## src/rtl/uart_pkg.sv

```systemverilog
// Shared UART definitions for the transmitter and the existing receiver:
// FSM state encoding, data width, default bit period and counter sizing.
package uart_pkg;

  typedef enum logic [2:0] {
    IDLE,
    START,
    DATA,
    PARITY,
    STOP
  } uart_state_e;

  localparam int DATA_BITS            = 8;
  localparam int DEFAULT_CLKS_PER_BIT = 4166;

  // Bits needed to hold 0..value-1; never less than one bit.
  function automatic int clog2(input int value);
    int result;
    result = 1;
    for (int i = 1; i < 31; i++) begin
      if ((1 << i) < value) result = i + 1;
    end
    return result;
  endfunction

endpackage

```

## src/rtl/uart_baud_tick.sv

```systemverilog
// Bit-period counter: counts 0..CLKS_PER_BIT-1 and flags the last clock of
// each bit with bit_end. Shared with the receiver for its sample tick.
module uart_baud_tick
  import uart_pkg::*;
#(
  parameter int CLKS_PER_BIT = DEFAULT_CLKS_PER_BIT
) (
  input  logic clk,
  input  logic rst,
  input  logic clr,
  output logic bit_end
);

  localparam int CNT_W = clog2(CLKS_PER_BIT);

  logic [CNT_W-1:0] cnt_q, cnt_d;

  assign bit_end = (cnt_q == CNT_W'(CLKS_PER_BIT - 1));

  always_comb begin
    cnt_d = cnt_q + CNT_W'(1);
    if (clr || bit_end) cnt_d = '0;
  end

  always_ff @(posedge clk) begin
    if (rst) cnt_q <= '0;
    else     cnt_q <= cnt_d;
  end

endmodule

```

## src/rtl/uart_tx_serializer.sv

```systemverilog
// UART transmitter: one-entry holding register feeding an 8N1 framer, LSB first.
// Define UART_TX_PARITY_EN to insert an even-parity bit between data and stop.
module uart_tx_serializer
  import uart_pkg::*;
#(
  parameter int CLKS_PER_BIT = DEFAULT_CLKS_PER_BIT,
  parameter int STOP_BITS    = 1
) (
  input  logic                 clk_in,
  input  logic                 rst,
  input  logic [DATA_BITS-1:0] tx_data_in,
  input  logic                 tx_valid_in,
  output logic                 tx_ready_out,
  output logic                 tx_busy_out,
  output logic                 tx_done_out,
  output logic                 tx_line_uart
);

  localparam int IDX_W = clog2(DATA_BITS);

  uart_state_e          state_q, state_d;
  logic                 hold_full_q, hold_full_d;
  logic [DATA_BITS-1:0] hold_data_q, hold_data_d;
  logic [DATA_BITS-1:0] shift_q, shift_d;
  logic [IDX_W-1:0]     bit_idx_q, bit_idx_d;
  logic                 stop_idx_q, stop_idx_d;
  logic                 line_q, line_d;
  logic                 busy_q, busy_d;
  logic                 done_q, done_d;
`ifdef UART_TX_PARITY_EN
  logic                 parity_q, parity_d;
`endif

  logic accept;
  logic unload;
  logic bit_end;
  logic baud_clr;

  assign accept       = tx_valid_in && !hold_full_q;
  assign tx_ready_out = !hold_full_q;
  assign tx_busy_out  = busy_q;
  assign tx_done_out  = done_q;
  assign tx_line_uart = line_q;

  // Counter idles at zero and restarts whenever the FSM changes state.
  assign baud_clr = (state_q == IDLE) || (state_d != state_q);

  uart_baud_tick #(
    .CLKS_PER_BIT(CLKS_PER_BIT)
  ) u_baud_tick (
    .clk    (clk_in),
    .rst    (rst),
    .clr    (baud_clr),
    .bit_end(bit_end)
  );

  always_comb begin
    state_d    = state_q;
    shift_d    = shift_q;
    bit_idx_d  = bit_idx_q;
    stop_idx_d = stop_idx_q;
    unload     = 1'b0;
    done_d     = 1'b0;
    busy_d     = (state_q != IDLE);
    line_d     = 1'b1;
`ifdef UART_TX_PARITY_EN
    parity_d   = parity_q;
`endif

    case (state_q)
      IDLE: begin
        if (hold_full_q) begin
          unload  = 1'b1;
          state_d = START;
        end
      end
      START: begin
        line_d = 1'b0;
        if (bit_end) begin
          state_d   = DATA;
          bit_idx_d = '0;
        end
      end
      DATA: begin
        line_d = shift_q[0];
        if (bit_end) begin
          shift_d = shift_q >> 1;
          if (bit_idx_q == IDX_W'(DATA_BITS - 1)) begin
`ifdef UART_TX_PARITY_EN
            state_d    = PARITY;
`else
            state_d    = STOP;
`endif
            stop_idx_d = 1'b0;
          end else begin
            bit_idx_d = bit_idx_q + IDX_W'(1);
          end
        end
      end
`ifdef UART_TX_PARITY_EN
      PARITY: begin
        line_d = parity_q;
        if (bit_end) begin
          state_d    = STOP;
          stop_idx_d = 1'b0;
        end
      end
`endif
      STOP: begin
        line_d = 1'b1;
        if (bit_end) begin
          if (stop_idx_q == 1'(STOP_BITS - 1)) begin
            done_d = 1'b1;
            // A queued byte starts immediately, keeping frames gap-free.
            if (hold_full_q) begin
              unload  = 1'b1;
              state_d = START;
            end else begin
              state_d = IDLE;
            end
          end else begin
            stop_idx_d = 1'b1;
          end
        end
      end
      default: state_d = IDLE;
    endcase

    if (unload) begin
      shift_d  = hold_data_q;
`ifdef UART_TX_PARITY_EN
      parity_d = ^hold_data_q;
`endif
    end
  end

  always_comb begin
    hold_full_d = accept || (hold_full_q && !unload);
    hold_data_d = accept ? tx_data_in : hold_data_q;
  end

  // Line, busy and done are registered from the current state, so they
  // trail the FSM by one clock and stay aligned with each other.
  always_ff @(posedge clk_in) begin
    if (rst) begin
      state_q     <= IDLE;
      hold_full_q <= 1'b0;
      bit_idx_q   <= '0;
      stop_idx_q  <= 1'b0;
      line_q      <= 1'b1;
      busy_q      <= 1'b0;
      done_q      <= 1'b0;
    end else begin
      state_q     <= state_d;
      hold_full_q <= hold_full_d;
      bit_idx_q   <= bit_idx_d;
      stop_idx_q  <= stop_idx_d;
      line_q      <= line_d;
      busy_q      <= busy_d;
      done_q      <= done_d;
    end
  end

  always_ff @(posedge clk_in) begin
    hold_data_q <= hold_data_d;
    shift_q     <= shift_d;
`ifdef UART_TX_PARITY_EN
    parity_q    <= parity_d;
`endif
  end

endmodule

```

## config.mk

```make
export PLATFORM = ihp-sg13g2
export DESIGN_NAME = uart_tx_serializer
export DESIGN_NICKNAME = d
export VERILOG_FILES = /design/src/rtl/uart_pkg.sv /design/src/rtl/uart_baud_tick.sv /design/src/rtl/uart_tx_serializer.sv
export SDC_FILE = /design/constraint.sdc
export NUM_CORES = 1
export LEC_CHECK = 0
export ABC_AREA = 1
export BUFFER_PORTS_ARGS = -buffer_cell sg13g2_buf_2
export CAP_MARGIN = 10
export CORE_MARGIN = 20
export CORE_UTILIZATION = 62
export DETAILED_ROUTE_END_ITERATION = 8
export PLACE_DENSITY_LB_ADDON = 0.15
export SLEW_MARGIN = 20
export SYNTH_ARGS = -nofsm -noshare
export SYNTH_HDL_FRONTEND = slang
export SYNTH_SLANG_ARGS = --single-unit
```

## constraint.sdc

```tcl
create_clock -name clk_in -period 2.6 [get_ports clk_in]
set_clock_uncertainty 0.15 [all_clocks]
set_input_delay 0.13 -clock clk_in [delete_from_list [all_inputs] [get_ports clk_in]]
set_output_delay 0.13 -clock clk_in [all_outputs]
set_load 0.05 [all_outputs]
```

==> flow_summary.json <==
{
  "synth_top_area_cell": "dfrbpq_1",
  "grt_setup_unrepaired": "no",
  "port_buffers": 14,
  "drv_fanout": 0,
  "gp_congestion": 0.491,
  "grt.total_usage_pct": 6.13,
  "topRoutingLayerUsed": "Metal4",
  "period_share_pct": 63.9,
  "fmax_ghz": 0.602,
  "cts-root-buf": "buf_4",
  "fin_nets": 275,
  "synth_flop_cell": "dfrbpq_1",
  "dp_cells": 243,
  "setup_ws_ns": 0.938,
  "routed-wl-metal4_um": 167,
  "critPathLaunchType": "flop",
  "avgRoutedWirePerCell_um": 19.2,
  "synth_area_per_cell_um2": 17.0,
  "grt_max_degree": 9,
  "timing.final.crit_period_ns": 1.66,
  "cp_data_arrival_time_ns": 1.61,
  "ant_nets": 0,
  "wl_metal2_um": 2850,
  "drtIter0Drc": 50,
  "synth_top_area_share_pct": 59.6,
  "finalSetupViolCount": 0,
  "io_pins": 15,
  "drive_above_1_share_pct": 11.8,
  "yosysWarnings": 1,
  "synth_cell_types": 23,
  "r2r_cells": 7,
  "slew_viol_final": 0,
  "grt_overflow": 0,
  "hold_path.class": "reg -> reg",
  "tritoncts": "built",
  "rows": 18,
  "maxCapViolations": 0,
  "die_area_mm2": 0.0125,
  "synth.ff_latch_count": 39,
  "synthCells": 189,
  "final_hold_viol_count": 0,
  "area_growth_pct": 22.3,
  "drc": 0,
  "vias": 1412,
  "dieWidth_um": 112,
  "utilization_pct": 80.6,
  "core_mm2": 0.00487,
  "antenna_found_initial": 0,
  "worstSetupEndpointType": "flop",
  "diodes": 0,
  "pre_cts_slack_ns": 0.983,
  "p_leak_nw": 82.3,
  "grt_pass1_wl_um": 8400,
  "route.metal3.wl_um": 2030,
  "vdd_drop_max_mv": 2.46,
  "crit_path_max_fanout": 5,
  "hold_depth": 2,
  "hpwl_um": 3730,
  "clkSlewWorstSetupHoldPaths_ns": 0.04,
  "holdWs_ns": 0.149,
  "synth_area_leaders": "dfrbpq_1 (60%), a21oi_1 (6.2%), nor2_1 (4.8%)",
  "slew_headroom_pct": 87.7,
  "post-cts-setup-buffer-count": 0,
  "clk_latency_ns": 0.22,
  "synthTopCellsByCount": "dfrbpq_1 (39), inv_1 (27), a21oi_1 (22), nor2_1 (21), nand2_1 (20)",
  "cts_buffer_depth": 2,
  "final_cell_count_no_fill": 263,
  "clock-sinks": 39,
  "first_global_vias": 1428,
  "cts_max_level": 3,
  "initial_core_util_pct": 65.9,
  "yosysMostFrequentCell": "dfrbpq_1",
  "required_ns": 2.55,
  "vias_per_cell": 5.37,
  "firstDrtPassIters": 4,
  "routed_wl_um": 5050,
  "tightest_slew_ns": 0.308,
  "yosysSeqAreaShare_pct": 59.6,
  "die_y_um": 112,
  "p_per_area_mw_per_mm2": 321,
  "nWellTaps": 0,
  "setup_tns_ns": 0,
  "cts_buffers": 9,
  "status": "finished, final reports clean",
  "worst-setup-path-type": "reg -> reg",
  "synthesis.area_mm2": 0.00321
}
## critical path, stage by stage, from the launching register on
cell      delay [ns]
dfrbpq_1        0.22
nand3_1         0.20
nor3_2          0.15
nand4_1         0.26
nor3_2          0.22
nand3_1         0.19
nand2b_2        0.06
nor2b_2         0.10
## layout by cell type, fill, tap and decap left out
| cell | n |
|---|---|
| dlygate4sd3_1 | 10 |
| nor3_1 | 9 |
| o21ai_1 | 10 |
| dfrbpq_1 | 39 |
| a21oi_1 | 22 |
| nand2_1 | 20 |
| nand4_1 | 4 |
| xnor2_1 | 1 |
| a21oi_2 | 1 |
| inv_2 | 1 |
| nand2_2 | 1 |
| nand3_1 | 10 |
| buf_2 | 14 |
| nor2b_1 | 2 |
| nand2b_1 | 4 |
| nand2b_2 | 1 |
| buf_4 | 9 |
| tiehi | 39 |
| and3_1 | 2 |
| buf_1 | 4 |
| inv_1 | 28 |
| nor2b_2 | 1 |
| nor2_2 | 1 |
| nor3_2 | 2 |
| mux2_1 | 7 |
| nor2_1 | 21 |
## where the power goes
group / switching, mW / internal, mW / total [mW]
Combinational: 0.0572 / 0.0468 / 0.104
Sequential: 0.0195 / 0.881 / 0.900
Clock: 0.126 / 0.128 / 0.254
Total: 0.203 / 1.06 / 1.26
## final cells by class
cell class	count	area [um2]
clock inverter	1	5.44
tie	39	283
fill	191	942
sequential	39	1910
clock buffer	9	131
timing repair buffer	28	319
multi-input combinational	119	1120
inverter	28	154
## repair_timing
action / CTS / global route
gates resized for setup: 0 / 0
hold buffers: 10 / 0
hold endpoints to repair: 15 / 0
## final timing paths
check                                     endpoint  slack, ns                             from
setup / recovery  u_baud_tick.cnt_q[12]$_SDFF_PP0_       0.94  u_baud_tick.cnt_q[0]$_SDFF_PP0_
hold reg to reg          bit_idx_q[2]$_SDFFE_PP0P_       0.15        bit_idx_q[2]$_SDFFE_PP0P_
hold / removal           bit_idx_q[2]$_SDFFE_PP0P_       0.15        bit_idx_q[2]$_SDFFE_PP0P_
setup reg to reg  u_baud_tick.cnt_q[12]$_SDFF_PP0_       0.94  u_baud_tick.cnt_q[0]$_SDFF_PP0_
## per-stage QoR
step / total power [mW] / cell area (um2)
floorplan: 0.970 / 3480
CTS: 1.26 / 3920
global placement: 0.993 / 3630
finish: 1.26 / 3920
detailed placement: 1.00 / 3630
global route: 1.30 / 3920
## state kept, by name (all words and copies together), names as in the netlist
name,count
shift_q,8
bit_idx_q,3
tx_done_out,1
hold_data_q,8
hold_full_q,1
state_q,3
tx_busy_out,1
tx_line_uart,1
u_baud_tick.cnt_q,13
## layer usage
metal   track usage [%]  vias up
Metal1                -      760
Metal3             8.26       37
Metal4            0.118        0
Metal2             17.5      615
Metal5                0        -
## kinds of logic (layout without fill, tap and decap cells)
| kind of cell | count (synthesis) | after routing | share of synthesized area (%) |
|---|---|---|---|
| simple gates | 78 | 78 | 21.0 |
| flops | 39 | 39 | 59.6 |
| compound gates | 33 | 33 | 9.50 |
| buf+inv | 30 | 66 | 5.26 |
| mux | 7 | 7 | 3.96 |
| other cells | 1 | 39 | 0.226 |
| xor+xnor | 1 | 1 | 0.452 |
Power figures use the tool's default switching activity.
